File: src/rtl/box_controller_multi_if.sv
// Control/coordinate bundle between the button front-end and box_controller_multi.
// The master side drives the operator controls; the slave side returns box coordinates and status.
interface box_controller_multi_if #(
  parameter int unsigned NUM_BOXES = 4,
  parameter int unsigned SW        = (NUM_BOXES > 1) ? $clog2(NUM_BOXES) : 1
);
  logic                    mode_sel;
  logic                    resize_mode_sel;
  logic                    speed_sel;
  logic [SW-1:0]           box_sel;
  logic [3:0]              butns;
  logic [NUM_BOXES*16-1:0] x1_o;
  logic [NUM_BOXES*16-1:0] x2_o;
  logic [NUM_BOXES*16-1:0] y1_o;
  logic [NUM_BOXES*16-1:0] y2_o;
  logic [SW-1:0]           active_box_o;
  logic                    busy_o;
  logic [2:0]              leds;

  modport master (
    output mode_sel, resize_mode_sel, speed_sel, box_sel, butns,
    input  x1_o, x2_o, y1_o, y2_o, active_box_o, busy_o, leds
  );

  modport slave (
    input  mode_sel, resize_mode_sel, speed_sel, box_sel, butns,
    output x1_o, x2_o, y1_o, y2_o, active_box_o, busy_o, leds
  );
endinterface

File: src/rtl/box_controller_multi.sv
// Button-driven move/resize controller for NUM_BOXES overlay boxes.
// Press -> APPLY -> HOLD with auto-repeat; coordinates saturate at the image edges.
// Optional macro BOX_CTRL_ACCEL_EN: after 8 consecutive auto-repeats the step becomes 4*STEP.
module box_controller_multi #(
  parameter int unsigned IMAGE_WIDTH  = 1280,
  parameter int unsigned IMAGE_HEIGHT = 720,
  parameter int unsigned NUM_BOXES    = 4,
  parameter int unsigned STEP         = 10,
  parameter int unsigned MIN_BOX      = 16,
  parameter int unsigned MAX_BOX      = 300,
  parameter int unsigned INIT_BOX     = 50,
  parameter int unsigned FAST_DELAY   = 1000000,
  parameter int unsigned SLOW_DELAY   = 5000000,
  parameter int unsigned HOLD_DELAY   = 30000000
) (
  input logic                   clk,
  input logic                   rst,
  box_controller_multi_if.slave bus
);

  localparam int unsigned SW  = (NUM_BOXES > 1) ? $clog2(NUM_BOXES) : 1;
  localparam int unsigned CW  = 32;
  localparam int unsigned CRW = 12;
  localparam int unsigned AW  = CRW + 1;

  localparam logic [1:0] S_IDLE  = 2'd0;
  localparam logic [1:0] S_APPLY = 2'd1;
  localparam logic [1:0] S_HOLD  = 2'd2;

  localparam logic [1:0] M_MOVE = 2'd0;
  localparam logic [1:0] M_UNI  = 2'd1;
  localparam logic [1:0] M_IND  = 2'd2;

  localparam logic signed [AW-1:0] C_ZERO = AW'(0);
  localparam logic signed [AW-1:0] C_ONE  = AW'(1);
  localparam logic signed [AW-1:0] C_STEP = AW'(STEP);
  localparam logic signed [AW-1:0] C_MIN  = AW'(MIN_BOX);
  localparam logic signed [AW-1:0] C_MAX  = AW'(MAX_BOX);
  localparam logic signed [AW-1:0] C_XLIM = AW'(IMAGE_WIDTH - 1);
  localparam logic signed [AW-1:0] C_YLIM = AW'(IMAGE_HEIGHT - 1);

  function automatic logic signed [AW-1:0] f_min(input logic signed [AW-1:0] a,
                                                 input logic signed [AW-1:0] b);
    return (a < b) ? a : b;
  endfunction

  // One axis of an action: returns {new_lo, new_hi}; opposing buttons cancel.
  function automatic logic [2*AW-1:0] f_axis(input logic signed [AW-1:0] lo,
                                             input logic signed [AW-1:0] hi,
                                             input logic neg, input logic pos,
                                             input logic [1:0] md,
                                             input logic signed [AW-1:0] s,
                                             input logic signed [AW-1:0] lim);
    logic signed [AW-1:0] sz, dn, dp, room, nlo, nhi;
    sz   = hi - lo + C_ONE;
    dn   = f_min(s, lo);
    dp   = f_min(s, lim - hi);
    room = C_MAX - sz;
    if (room < C_ZERO) room = C_ZERO;
    nlo  = lo;
    nhi  = hi;
    if (neg != pos) begin
      case (md)
        M_MOVE: begin
          if (neg) begin nlo = lo - dn; nhi = hi - dn; end
          else     begin nlo = lo + dp; nhi = hi + dp; end
        end
        M_UNI: begin
          if (neg) begin
            if (sz + (s <<< 1) <= C_MAX) begin nlo = lo - dn; nhi = hi + dp; end
          end else if (sz - (s <<< 1) >= C_MIN) begin
            nlo = lo + s;
            nhi = hi - s;
          end
        end
        M_IND: begin
          if (neg) nlo = lo - f_min(dn, room);
          else     nhi = hi + f_min(dp, room);
        end
        default: ;
      endcase
    end
    return {nlo, nhi};
  endfunction

  logic [1:0]           r_state, w_state_nxt;
  logic [CW-1:0]        r_cnt, w_cnt_nxt;
  logic                 r_first, w_first_nxt;
  logic [3:0]           r_butns, r_butns_d;
  logic [SW-1:0]        r_active;
  logic [2:0]           r_leds;
  logic                 r_busy;
  logic [CRW-1:0]       r_x1 [NUM_BOXES];
  logic [CRW-1:0]       r_x2 [NUM_BOXES];
  logic [CRW-1:0]       r_y1 [NUM_BOXES];
  logic [CRW-1:0]       r_y2 [NUM_BOXES];

  logic                 w_press;
  logic [1:0]           w_mode;
  logic [SW-1:0]        w_sel;
  logic signed [AW-1:0] w_step;
  logic signed [AW-1:0] w_cx1, w_cx2, w_cy1, w_cy2;
  logic signed [AW-1:0] w_nx1, w_nx2, w_ny1, w_ny2;
  logic                 w_xneg, w_xpos;

`ifdef BOX_CTRL_ACCEL_EN
  localparam logic signed [AW-1:0] C_STEP4 = AW'(4 * STEP);
  logic [3:0] r_rep, w_rep_nxt;
  assign w_step = (!r_first && r_rep == 4'd8) ? C_STEP4 : C_STEP;
`else
  assign w_step = C_STEP;
`endif

  assign w_press = |(r_butns & ~r_butns_d);
  assign w_mode  = !bus.mode_sel ? M_MOVE : (bus.resize_mode_sel ? M_IND : M_UNI);
  assign w_sel   = (32'(bus.box_sel) < NUM_BOXES) ? bus.box_sel : r_active;
  assign w_cx1   = $signed({1'b0, r_x1[w_sel]});
  assign w_cx2   = $signed({1'b0, r_x2[w_sel]});
  assign w_cy1   = $signed({1'b0, r_y1[w_sel]});
  assign w_cy2   = $signed({1'b0, r_y2[w_sel]});
  assign w_xneg  = (w_mode == M_UNI) ? r_butns[2] : r_butns[0];
  assign w_xpos  = (w_mode == M_UNI) ? r_butns[3] : r_butns[1];
  assign {w_nx1, w_nx2} = f_axis(w_cx1, w_cx2, w_xneg, w_xpos, w_mode, w_step, C_XLIM);
  assign {w_ny1, w_ny2} = f_axis(w_cy1, w_cy2, r_butns[2], r_butns[3], w_mode, w_step, C_YLIM);

  // FSM state, repeat counter and first-apply flag registers
  always_ff @(posedge clk) begin
    if (rst) begin
      r_state <= S_IDLE;
      r_cnt   <= '0;
      r_first <= 1'b1;
`ifdef BOX_CTRL_ACCEL_EN
      r_rep   <= '0;
`endif
    end else begin
      r_state <= w_state_nxt;
      r_cnt   <= w_cnt_nxt;
      r_first <= w_first_nxt;
`ifdef BOX_CTRL_ACCEL_EN
      r_rep   <= w_rep_nxt;
`endif
    end
  end

  // Next-state logic: press starts, counter expiry repeats, release returns to IDLE
  always_comb begin
    w_state_nxt = r_state;
    w_cnt_nxt   = r_cnt;
    w_first_nxt = r_first;
`ifdef BOX_CTRL_ACCEL_EN
    w_rep_nxt   = r_rep;
`endif
    case (r_state)
      S_IDLE: begin
        w_first_nxt = 1'b1;
`ifdef BOX_CTRL_ACCEL_EN
        w_rep_nxt   = '0;
`endif
        if (w_press) w_state_nxt = S_APPLY;
      end
      S_APPLY: begin
        w_first_nxt = 1'b0;
        w_cnt_nxt   = r_first ? CW'(HOLD_DELAY)
                              : (bus.speed_sel ? CW'(SLOW_DELAY) : CW'(FAST_DELAY));
`ifdef BOX_CTRL_ACCEL_EN
        if (!r_first && r_rep != 4'd8) w_rep_nxt = r_rep + 4'd1;
`endif
        w_state_nxt = S_HOLD;
      end
      S_HOLD: begin
        if (r_butns == 4'd0)  w_state_nxt = S_IDLE;
        else if (r_cnt == '0) w_state_nxt = S_APPLY;
        else                  w_cnt_nxt   = r_cnt - CW'(1);
      end
      default: w_state_nxt = S_IDLE;
    endcase
  end

  // Button sampling, status outputs and per-box coordinate registers
  always_ff @(posedge clk) begin
    if (rst) begin
      r_butns   <= '0;
      r_butns_d <= '0;
      r_active  <= '0;
      r_leds    <= 3'b001;
      r_busy    <= 1'b0;
      for (int i = 0; i < int'(NUM_BOXES); i++) begin
        r_x1[i] <= CRW'(i * INIT_BOX);
        r_x2[i] <= CRW'(i * INIT_BOX + INIT_BOX - 1);
        r_y1[i] <= '0;
        r_y2[i] <= CRW'(INIT_BOX - 1);
      end
    end else begin
      r_butns   <= bus.butns;
      r_butns_d <= r_butns;
      r_busy    <= (w_state_nxt != S_IDLE);
      r_leds    <= (w_mode == M_MOVE) ? 3'b001 : ((w_mode == M_UNI) ? 3'b010 : 3'b100);
      if (r_state != S_HOLD) r_active <= w_sel;
      for (int i = 0; i < int'(NUM_BOXES); i++) begin
        if (r_state == S_APPLY && w_sel == SW'(i)) begin
          r_x1[i] <= w_nx1[CRW-1:0];
          r_x2[i] <= w_nx2[CRW-1:0];
          r_y1[i] <= w_ny1[CRW-1:0];
          r_y2[i] <= w_ny2[CRW-1:0];
        end
      end
    end
  end

  for (genvar g = 0; g < int'(NUM_BOXES); g++) begin : g_out
    assign bus.x1_o[16*g +: 16] = {4'd0, r_x1[g]};
    assign bus.x2_o[16*g +: 16] = {4'd0, r_x2[g]};
    assign bus.y1_o[16*g +: 16] = {4'd0, r_y1[g]};
    assign bus.y2_o[16*g +: 16] = {4'd0, r_y2[g]};
  end

  assign bus.active_box_o = r_active;
  assign bus.busy_o       = r_busy;
  assign bus.leds         = r_leds;

endmodule

File: src/flat_wrapper.sv
// flat-port wrapper written by rule: the top's interface ports become plain ports
module box_controller_multi_flat 
#(
  parameter int unsigned IMAGE_WIDTH  = 1280,
  parameter int unsigned IMAGE_HEIGHT = 720,
  parameter int unsigned NUM_BOXES    = 4,
  parameter int unsigned STEP         = 10,
  parameter int unsigned MIN_BOX      = 16,
  parameter int unsigned MAX_BOX      = 300,
  parameter int unsigned INIT_BOX     = 50,
  parameter int unsigned FAST_DELAY   = 1000000,
  parameter int unsigned SLOW_DELAY   = 5000000,
  parameter int unsigned HOLD_DELAY   = 30000000
)
  (clk, rst, bus_mode_sel, bus_resize_mode_sel, bus_speed_sel, bus_box_sel, bus_butns, bus_x1_o, bus_x2_o, bus_y1_o, bus_y2_o, bus_active_box_o, bus_busy_o, bus_leds);
  box_controller_multi_if #(.NUM_BOXES(NUM_BOXES)) bus_i ();
  input logic clk;
  input logic rst;
  input wire logic [$bits(bus_i.mode_sel)-1:0] bus_mode_sel;
  input wire logic [$bits(bus_i.resize_mode_sel)-1:0] bus_resize_mode_sel;
  input wire logic [$bits(bus_i.speed_sel)-1:0] bus_speed_sel;
  input wire logic [$bits(bus_i.box_sel)-1:0] bus_box_sel;
  input wire logic [$bits(bus_i.butns)-1:0] bus_butns;
  output wire logic [$bits(bus_i.x1_o)-1:0] bus_x1_o;
  output wire logic [$bits(bus_i.x2_o)-1:0] bus_x2_o;
  output wire logic [$bits(bus_i.y1_o)-1:0] bus_y1_o;
  output wire logic [$bits(bus_i.y2_o)-1:0] bus_y2_o;
  output wire logic [$bits(bus_i.active_box_o)-1:0] bus_active_box_o;
  output wire logic [$bits(bus_i.busy_o)-1:0] bus_busy_o;
  output wire logic [$bits(bus_i.leds)-1:0] bus_leds;
  assign bus_i.mode_sel = bus_mode_sel;
  assign bus_i.resize_mode_sel = bus_resize_mode_sel;
  assign bus_i.speed_sel = bus_speed_sel;
  assign bus_i.box_sel = bus_box_sel;
  assign bus_i.butns = bus_butns;
  assign bus_x1_o = bus_i.x1_o;
  assign bus_x2_o = bus_i.x2_o;
  assign bus_y1_o = bus_i.y1_o;
  assign bus_y2_o = bus_i.y2_o;
  assign bus_active_box_o = bus_i.active_box_o;
  assign bus_busy_o = bus_i.busy_o;
  assign bus_leds = bus_i.leds;
  box_controller_multi #(.IMAGE_WIDTH(IMAGE_WIDTH), .IMAGE_HEIGHT(IMAGE_HEIGHT), .NUM_BOXES(NUM_BOXES), .STEP(STEP), .MIN_BOX(MIN_BOX), .MAX_BOX(MAX_BOX), .INIT_BOX(INIT_BOX), .FAST_DELAY(FAST_DELAY), .SLOW_DELAY(SLOW_DELAY), .HOLD_DELAY(HOLD_DELAY)) u_core (.clk(clk), .rst(rst), .bus(bus_i));
endmodule
File: config.mk
export PLATFORM = asap7
export DESIGN_NAME = box_controller_multi_flat
export DESIGN_NICKNAME = d
export VERILOG_FILES = /design/src/rtl/box_controller_multi_if.sv /design/src/rtl/box_controller_multi.sv /design/src/flat_wrapper.sv
export SDC_FILE = /design/constraint.sdc
export NUM_CORES = 1
export LEC_CHECK = 0
export BUFFER_PORTS_ARGS = -buffer_cell BUFx4_ASAP7_75t_R
export CAP_MARGIN = 20
export CORE_MARGIN = 1
export CORE_UTILIZATION = 65
export CORNER = TC
export DETAILED_ROUTE_END_ITERATION = 8
export PLACE_DENSITY_LB_ADDON = 0.25
export SLEW_MARGIN = 20
export SYNTH_ARGS = -nofsm -noshare
export SYNTH_HDL_FRONTEND = slang
export SYNTH_SLANG_ARGS = --single-unit
File: constraint.sdc
# times in ps, capacitances in fF
create_clock -name clk -period 1406 [get_ports clk]
set_input_delay 70.3 -clock clk [delete_from_list [all_inputs] [get_ports clk]]
set_output_delay 70.3 -clock clk [all_outputs]
set_load 5 [all_outputs]
==> results of run 1 <==
[synth_stat cells, types with 46 or more instances]
master and instances:
NOR2x1 92, OR3x1 143, AO21x1 396, AOI21x1 62, XNOR2x2 142, DFFHQNx1 241
AOI211x1 62, AND3x1 102, INVx1 303, OR2x2 72, AND2x2 196, NAND2x1 193
AO211x2 72, OA21x2 281, BUFx2 269, OAI21x1 46, OA211x2 117
[layer usage]
| layer | global-route usage (%) | wire (um) | part of all wire (%) | vias up |
|---|---|---|---|---|
| M1 | - | - | - | 11100 |
| M2 | 43.0 | 3400 | 32 | 16800 |
| M4 | 9.79 | 2260 | 21 | 346 |
| M6 | 0.0375 | 20 | 0.19 | 4 |
| M5 | 3.24 | 287 | 2.7 | 25 |
| M7 | 0.168 | 10 | 0.093 | - |
| M3 | 34.7 | 4810 | 45 | 3467 |
[cell families (layout without fill, tap and decap cells)]
family / after synthesis / in the layout / share of synthesized area (%)
AOI/OAI and AO/OA: 1193 / 1193 / 38.5
and+or+nand+nor: 914 / 914 / 22.9
buffers and inverters: 596 / 560 / 9.67
DFF: 241 / 241 / 19.3
xor gates and xnor gates: 169 / 169 / 7.43
adders and majority gates: 55 / 55 / 2.30
other: 1 / 64 / 0.0120
[path summary, 6_finish.rpt]
kind                                   startpoint                 end  slack, ps  cells past startpoint
worst max register to register  u_core.r_y2[3][1]  u_core.r_y1[3][11]        351                     27
worst max-delay path               bus_box_sel[0]   u_core.r_x1[0][8]        296                     23
worst min register to register   u_core.r_cnt[31]    u_core.r_cnt[31]         54                      1
worst min-delay path                 bus_butns[2]   u_core.r_butns[2]         11                      2
[power breakdown]
group          internal [mW]  switching, mW
clock network         0.0884         0.0742
logic                  0.252          0.312
registers              0.221        0.00997
total                  0.562          0.396
[cell type report]
type | instances | share of cell area (%)
clock inverters | 2 | 0.145
inverters | 307 | 3.56
flip-flops and latches | 241 | 18.5
tie cells | 64 | 0.735
well taps | 174 | 1.33
clock buffers | 22 | 1.52
repair buffers | 229 | 6.13
multi-input cells | 2331 | 68.1
[flip-flops by register name, indices dropped and copies added, names as in the netlist, 2 cells and up]
| register | count |
|---|---|
| u_core.r_x1 | 48 |
| u_core.r_y1 | 48 |
| u_core.bus.leds | 3 |
| u_core.bus.active_box_o | 2 |
| u_core.r_cnt | 32 |
| u_core.r_butns | 4 |
| u_core.r_state | 2 |
| u_core.r_x2 | 48 |
| u_core.r_y2 | 48 |
| u_core.r_butns_d | 4 |
[through the flow]
step / hold WS, ps / instances / setup slack, ps / power, mW / instance area [um2]
after floorplan: 51.5 / 3232 / 386 / 0.730 / 368
after global placement: 53.0 / 3345 / 258 / 0.785 / 374
after detailed placement: 54.0 / 3345 / 239 / 0.791 / 374
after CTS: 10.3 / 3369 / 322 / 0.948 / 381
after global routing: 9.24 / 3370 / 261 / 0.977 / 381
final: 11.3 / 3370 / 296 / 0.959 / 381
[worst max-delay path, cell delays in order]
cell	delay, ps
BUFx4	66
INVx3	89
BUFx6f	61
AO211x2	44
OA211x2	44
OA21x2	31
FAx1	99
AO211x2	49
AOI21x1	26
NOR3x1	22
OA211x2	50
OA211x2	46
XNOR2x1	60
AND3x1	50
NOR3x1	50
OA221x2	58
OR3x1	39
AO21x1	33
OR2x2	30
OR3x1	29
AO22x1	28
AOI221x1	39
OAI21x1	18
==> out/qor.txt, run 1 <==
status -> completed
Setup violations, final -> 0
wire length per cell -> 3.20 um
largest area contributor in the netlist -> DFFHQNx1
GRT Resource Usage Total -> 18.5%
CTS buffer count -> 14
footprint of the multi-input gates -> 259 um2
fin crit share -> 79.0%
vias in the first global route -> 27400
FF/Latch Area -> 70.3 um2
Tmin final -> 1110 ps
# DRC -> 0
total iterations of the first detailed-routing run -> 4
IO Port Bufs -> 208
Worst Max-Slew Pin Slew -> 250 ps
Max Slew Vio Count -> 0
vias -> 31700
Worst setup EP type -> flop
number of diodes -> 0
Arr. time, crit path -> 1181 ps
# IOs -> 273
most area-consuming cells after synthesis -> DFFHQNx1 19%, AO21x1 9.5%, OA21x2 7.9%
largest net degree at the start of global routing -> 98
First DRT Iteration DRCs -> 807
top_reg_cell synth -> DFFHQNx1
PwrDens -> 2520 mW/mm2
Layout Skew -> 8.97 ps
die height -> 25.7 um
first-pass GRT wire length -> 15.7 mm
Fillers -> 2847
# resized after CTS -> 0
Max-cap violations -> 0
CTS Buffer Depth -> 3
# rows -> 87
final hold violation count -> 0
syn_area_per_cell -> 0.115 um2
worst path required time -> 1476 ps
H-tree lvl count -> 1
crit path launch type -> input pin
gpl congestion -> 0.698
CP max FO -> 72
Final ANT Viol Nets -> 0
layout cell share with drive strength beyond 1 -> 38.9%
clk root buf -> BUFx8
CTS tree -> done
WS Path Type -> in -> reg
count of different cell masters after synthesis -> 48
IR drop worst, VDD -> 1.15 mV
most frequent cells in the layout -> 395 x AO21x1, 302 x INVx1, 281 x OA21x2
Synth top area share -> 19.3%
fmax -> 0.901 GHz
Avg Vias per Cell -> 9.42
Ys Warns -> 1
Setup Buffers After CTS -> 0
Post-Syn Area -> 365 um2
core area -> 556 um2
Util after Layout -> 68.6%
Die Footprint -> 660 um2
Overflow after GRT -> 0
Relative slew margins -> 22.0%
Clock transition at path regs -> 18 ps
worst skew pair latency -> 85 ps
unrepaired setup endpoints after global routing -> no
leakage -> 353 nW
final WL -> 10.8 mm
register area share after synthesis -> 19.3%
TritonCTS Sinks -> 241
Post-CTS Hold Fix Bufs -> 0
post-DP HPWL -> 8.03 mm
Yosys reg bits -> 241
gate count of the mapped netlist -> 3169
Die X -> 25.7 um
setup TNS -> 0 ps
Final #Nets -> 3215
initial core utilization -> 65.7%
async set-reset flop share out of synthesis -> 0%
most common cell after layout, fill and taps aside -> AO21x1
hold crit path type -> in -> reg
Syn-to-layout area delta -> 4.34%
Note: power is estimated with default switching activity, not from simulation.
==> run 2: changes to the inputs <==
- CORE_UTILIZATION: 65 -> 55
- clock period: 1406 -> 993 ps (I/O delays scaled with it)
==> run 2 against run 1 <==
Register-to-register slack lost 260 ps. Hold slack lost 3.9 ps. Sequential cell count is the same. Clock power grew 30%. Die area grew 17%. First-iteration DRC count grew 8.9%. Cell count grew 3.3%. Combinational power grew 43%.
==> out/qor.txt, run 2 (synthesis gave the netlist of run 1 again) <==
Worst Max-Slew Pin Slew -> 252 ps (was 250 ps)
IR drop worst, VDD -> 1.44 mV (was 1.15 mV)
core area -> 659 um2 (was 556 um2)
CTS Buffer Depth -> 3 (unchanged)
Relative slew margins -> 21.2% (was 22.0%)
setup TNS -> 0 ps (unchanged)
Die Footprint -> 771 um2 (was 660 um2)
Worst R2R End -> u_core.r_y2[3][7] (was u_core.r_y1[3][11])
Final #Nets -> 3263 (was 3215)
layout cell share with drive strength beyond 1 -> 39.8% (was 38.9%)
First DRT Iteration DRCs -> 879 (was 807)
# DRC -> 0 (unchanged)
CP peak stage delay -> 62 ps (was 99 ps)
H-tree lvl count -> 1 (unchanged)
Setup violations, final -> 0 (unchanged)
R2R setup slack -> 87 ps (was 351 ps)
Inst Count DP -> 3452 (was 3345)
PwrDens -> 3490 mW/mm2 (was 2520 mW/mm2)
final WL -> 11.2 mm (was 10.8 mm)
number of diodes -> 0 (unchanged)
leakage -> 358 nW (was 353 nW)
Clock transition at path regs -> 19 ps (was 18 ps)
IO Port Bufs -> 208 (unchanged)
CP Cell Sequence -> BUFx4, INVx3, BUFx6f, AO211x2, AOI211x1, OR5x1, OA211x2, AO222x2, AOI22x1, AOI211x1, OA211x2, XNOR2x1, AND3x1, NOR3x1, OA221x2, OR3x1, AO21x1, OR2x2, OR3x1, AO22x1, AOI221x1, OAI21x1 (was BUFx4, INVx3, BUFx6f, AO211x2, OA211x2, OA21x2, FAx1, AO211x2, AOI21x1, NOR3x1, OA211x2, OA211x2, XNOR2x1, AND3x1, NOR3x1, OA221x2, OR3x1, AO21x1, OR2x2, OR3x1, AO22x1, AOI221x1, OAI21x1)
final worst setup slack -> 70.1 ps (was 296 ps)
Worst setup EP type -> flop (unchanged)
first-pass GRT wire length -> 16.1 mm (was 15.7 mm)
CTS tree -> done (unchanged)
Critical-path top delay cell -> OA211x2 (was FAx1)
hold crit path type -> in -> reg (unchanged)
wire length per cell -> 3.22 um (was 3.20 um)
total iterations of the first detailed-routing run -> 5 (was 4)
Hold Startpoint -> bus_butns[2] (unchanged)
worst path required time -> 1065 ps (was 1476 ps)
# rows -> 95 (was 87)
Die X -> 27.8 um (was 25.7 um)
pre-CTS setup slack -> 23.4 ps (was 239 ps)
Tmin final -> 923 ps
Max Slew Vio Count -> 0 (unchanged)
Max-cap violations -> 0 (unchanged)
CTS buffer count -> 14 (unchanged)
GRT Resource Usage Total -> 16.6% (was 18.5%)
R2R depth -> 23 (was 27)
die height -> 27.8 um (was 25.7 um)
worst skew pair latency -> 85 ps (about the same)
gpl congestion -> 0.645 (was 0.698)
Layout Skew -> 9.42 ps (was 8.97 ps)
post-DP HPWL -> 8.44 mm (was 8.03 mm)
Util after Layout -> 58.6% (was 68.6%)
Worst Hold Depth -> 3 (was 2)
clk root buf -> BUFx8 (unchanged)
reg2reg start -> u_core.r_y1[1][1] (was u_core.r_y2[3][1])
crit path launch type -> input pin (unchanged)
# IOs -> 273 (unchanged)
initial core utilization -> 55.4% (was 65.7%)
largest net degree at the start of global routing -> 82 (was 98)
status -> completed (unchanged)
Overflow after GRT -> 0 (unchanged)
Syn-to-layout area delta -> 5.88% (was 4.34%)
Final ANT Viol Nets -> 0 (unchanged)
Hold EP -> u_core.r_butns[2] (unchanged)
most common cell after layout, fill and taps aside -> AO21x1 (unchanged)
CP max FO -> 50 (was 72)
Avg Vias per Cell -> 9.21 (was 9.42)
post-route insts no fill -> 3481 (was 3370)
vias in the first global route -> 27400 (about the same)
Arr. time, crit path -> 995 ps (was 1181 ps)
fin crit share -> 92.9%
WS Path Type -> in -> reg (unchanged)
TritonCTS Sinks -> 241 (unchanged)
unrepaired setup endpoints after global routing -> no (unchanged)
most frequent cells in the layout -> 395 x AO21x1, 302 x INVx1, 281 x OA21x2 (unchanged)
fmax -> 1.08 GHz
final hold violation count -> 0 (unchanged)
power consumption -> 1.35 mW (was 0.959 mW)
vias -> 32000 (was 31700)
## run 2: through the flow
stage	hold WS, ps	instance area, um2
finish	7.44	387
global route	5.09	387
CTS	4.89	386
detailed placement	53.3	380
global placement	52.8	380
floorplan	51.5	368
## run 2: layout make-up
type | count | area, um2
fillers | 3476 | 273
flip-flops and latches | 241 | 70.3
well taps | 238 | 6.94
clock buffers | 20 | 5.04
clock inverters | 3 | 0.306
inverters | 307 | 13.5
multi-input cells | 2331 | 259
tie cells | 64 | 2.80
repair buffers | 277 | 28.1
## run 2: routing by layer
metal  vias up  wire length (um)  part of all wire, %  track usage (%)
M3        3251              5110                   46             32.0
M5           4               300                  2.7             2.65
M1       11200                 -                    -                -
M2       17300              3820                   34             39.6
M7           -                 0                    0                0
M6           0                 3                0.027                0
M4         327              1990                   18             6.62
## run 2: repair_timing
action,in CTS,in global routing
hold endpoints to repair,4,0
hold buffers,4,0
resized for setup,0,0
setup buffers,0,0
## run 2: worst max-delay path by stage
stage / from / endpoint / slack (ps) / cells past startpoint
after floorplan: bus_box_sel[0] / u_core.r_y1[3][11] / 10 / 34
after global placement: bus_box_sel[0] / u_core.r_x1[0][4] / 33 / 22
after detailed placement: bus_box_sel[0] / u_core.r_x1[0][4] / 23 / 22
after CTS: bus_box_sel[0] / u_core.r_x1[1][8] / 101 / 22
after global routing: bus_box_sel[0] / u_core.r_x1[3][8] / 58 / 22
final: bus_box_sel[0] / u_core.r_x1[0][8] / 70 / 22
## run 2: critical path: cells and delay by family
family	cells	cell delay (ps)
buffers and inverters	3	101
AO/OA/AOI/OAI	12	515
XOR/XNOR	1	31
AND/OR/NAND/NOR	6	245
## run 2: where the power goes
group / leakage [nW] / switching, mW / internal (mW) / total (mW)
combinational: 297 / 0.445 / 0.365 / 0.810
clock: 8.13 / 0.104 / 0.108 / 0.212
sequential: 53.0 / 0.0142 / 0.313 / 0.327
==> run 3: changes to the inputs <==
- PLACE_DENSITY: default -> 0.8
- PLACE_DENSITY_LB_ADDON: 0.25 -> default
==> run 3 against run 2 <==
Global-route usage decreased by 0.25 points. Combinational power decreased by 0.5%. Clock skew decreased by 0.73 ps. Maximum frequency decreased by 2.5%. Routed wire length decreased by 2.3%. Sequential cell count unchanged. Critical path depth unchanged. Sequential power about the same. Largest power group unchanged.
==> out/qor.txt, run 3 (synthesis gave the netlist of run 1 again) <==
status -> completed (unchanged)
leakage -> 358 nW (about the same)
Layout Skew -> 8.69 ps (was 9.42 ps)
most common cell after layout, fill and taps aside -> AO21x1 (unchanged)
CTS Buffer Depth -> 3 (unchanged)
layout cell share with drive strength beyond 1 -> 39.8% (unchanged)
pre-CTS setup slack -> -7.61 ps (was 23.4 ps)
IO Port Bufs -> 208 (unchanged)
Relative slew margins -> 13.3% (was 21.2%)
Max Slew Vio Count -> 0 (unchanged)
Syn-to-layout area delta -> 5.93% (was 5.88%)
Overflow after GRT -> 0 (unchanged)
vias in the first global route -> 27800 (was 27400)
initial core utilization -> 55.4% (unchanged)
die height -> 27.8 um (unchanged)
hold crit path type -> in -> reg (unchanged)
WS Path Type -> in -> reg (unchanged)
Placed Area -> 380 um2 (about the same)
vias -> 32000 (about the same)
total iterations of the first detailed-routing run -> 4 (was 5)
post-DP HPWL -> 8.24 mm (was 8.44 mm)
Fillers -> 3344 (was 3476)
H-tree lvl count -> 1 (unchanged)
final instance area -> 387 um2 (about the same)
PwrDens -> 3500 mW/mm2 (was 3490 mW/mm2)
Clock transition at path regs -> 17 ps (was 19 ps)
CP max FO -> 37 (was 50)
# resized after CTS -> 0 (unchanged)
# IOs -> 273 (unchanged)
CTS tree -> done (unchanged)
Setup violations, final -> 0 (unchanged)
power consumption -> 1.35 mW (about the same)
worst hold slack -> 3.21 ps (was 7.44 ps)
fmax -> 1.06 GHz (was 1.08 GHz)
Arr. time, crit path -> 1020 ps (was 995 ps)
Final ANT Viol Nets -> 0 (unchanged)
crit path launch type -> input pin (unchanged)
GRT Resource Usage Total -> 16.3% (was 16.6%)
Inst Count DP -> 3451 (was 3452)
unrepaired setup endpoints after global routing -> no (unchanged)
worst path required time -> 1067 ps (was 1065 ps)
Tmin final -> 946 ps (was 923 ps)
clk root buf -> BUFx8 (unchanged)
TritonCTS Sinks -> 241 (unchanged)
first-pass GRT wire length -> 15.9 mm (was 16.1 mm)
# rows -> 95 (unchanged)
CTS buffer count -> 15 (was 14)
worst skew pair latency -> 89 ps (was 85 ps)
IR drop worst, VDD -> 1.40 mV (was 1.44 mV)
most frequent cells in the layout -> 395 x AO21x1, 302 x INVx1, 281 x OA21x2 (unchanged)
final WL -> 11.0 mm (was 11.2 mm)
gpl congestion -> 0.670 (was 0.645)
final worst setup slack -> 46.6 ps (was 70.1 ps)
largest net degree at the start of global routing -> 85 (was 82)
FF/Latch Area -> 70.3 um2 (unchanged)
post-route insts no fill -> 3481 (unchanged)
Worst Max-Slew Pin Slew -> 277 ps (was 252 ps)
# DRC -> 0 (unchanged)
core area -> 659 um2 (unchanged)
number of diodes -> 0 (unchanged)
Avg Vias per Cell -> 9.20 (was 9.21)
Die Footprint -> 771 um2 (unchanged)
Worst setup EP type -> flop (unchanged)
Max-cap violations -> 0 (unchanged)
Final #Nets -> 3262 (was 3263)
First DRT Iteration DRCs -> 864 (was 879)
wire length per cell -> 3.15 um (was 3.22 um)
final hold violation count -> 0 (unchanged)
Setup Buffers After CTS -> 0 (unchanged)
fin crit share -> 95.3% (was 92.9%)
footprint of the multi-input gates -> 259 um2 (unchanged)
Die X -> 27.8 um (unchanged)
==> run 3: cell type report <==
type | instances | area share (%)
tie cells | 64 | 0.724
clock buffers | 21 | 1.33
clock inverters | 4 | 0.245
inverters | 307 | 3.51
multi-input cells | 2331 | 67.1
repair buffers | 275 | 7.11
well taps | 238 | 1.79
flip-flops and latches | 241 | 18.2
==> run 3: timing repair <==
item | 4_1_cts | 5_1_grt
hold buffers | 5 | 0
setup endpoints to repair | 0 | 0
endpoints found under the hold margin | 9 | 0
==> run 3: worst paths after layout <==
| check | start | endpoint | slack (ps) | depth (start not counted) |
|---|---|---|---|---|
| setup / recovery | bus_box_sel[0] | u_core.r_x1[1][8] | 47 | 22 |
| hold / removal | bus_butns[2] | u_core.r_butns[2] | 3 | 3 |
| setup reg to reg | u_core.r_y2[2][1] | u_core.r_y2[2][7] | 60 | 23 |
| hold reg to reg | u_core.r_cnt[31] | u_core.r_cnt[31] | 53 | 1 |
==> run 3: report_power, final <==
part	internal [mW]	switching [mW]	total [mW]	leakage [nW]
Combinational	0.363	0.442	0.806	296
Clock	0.111	0.110	0.221	8.63
Sequential	0.313	0.0138	0.327	53.0
Total	0.787	0.566	1.35	358
==> run 3: layer usage <==
layer  vias up  routed length [um]  track usage (%)
M7           -                   0                0
M6           0                  20                0
M5          18                 426             3.70
M4         469                2120             7.13
M3        3473                4930             31.1
M2       16900                3480             38.0
M1       11200                   -                -
==> run 3: through the flow <==
step                TNS, ps  utilization (%)
finish                    0             58.6
global route              0             58.6
CTS                       0             58.6
detailed placement    -80.9             57.7
global placement          0             57.7
floorplan                 0                -
==> run 3: critical path: stages <==
cell	delay, ps
BUFx4	37
INVx3	53
BUFx10	43
AO211x2	49
AOI211x1	58
OR5x1	58
OA211x2	43
AO222x2	55
AOI22x1	26
AOI211x1	40
OA211x2	63
XNOR2x1	31
AND3x1	42
NOR3x1	50
OA221x2	57
OR3x1	38
AO21x1	33
OR2x2	30
OR3x1	29
AO22x1	29
AOI221x1	41
OAI21x1	19
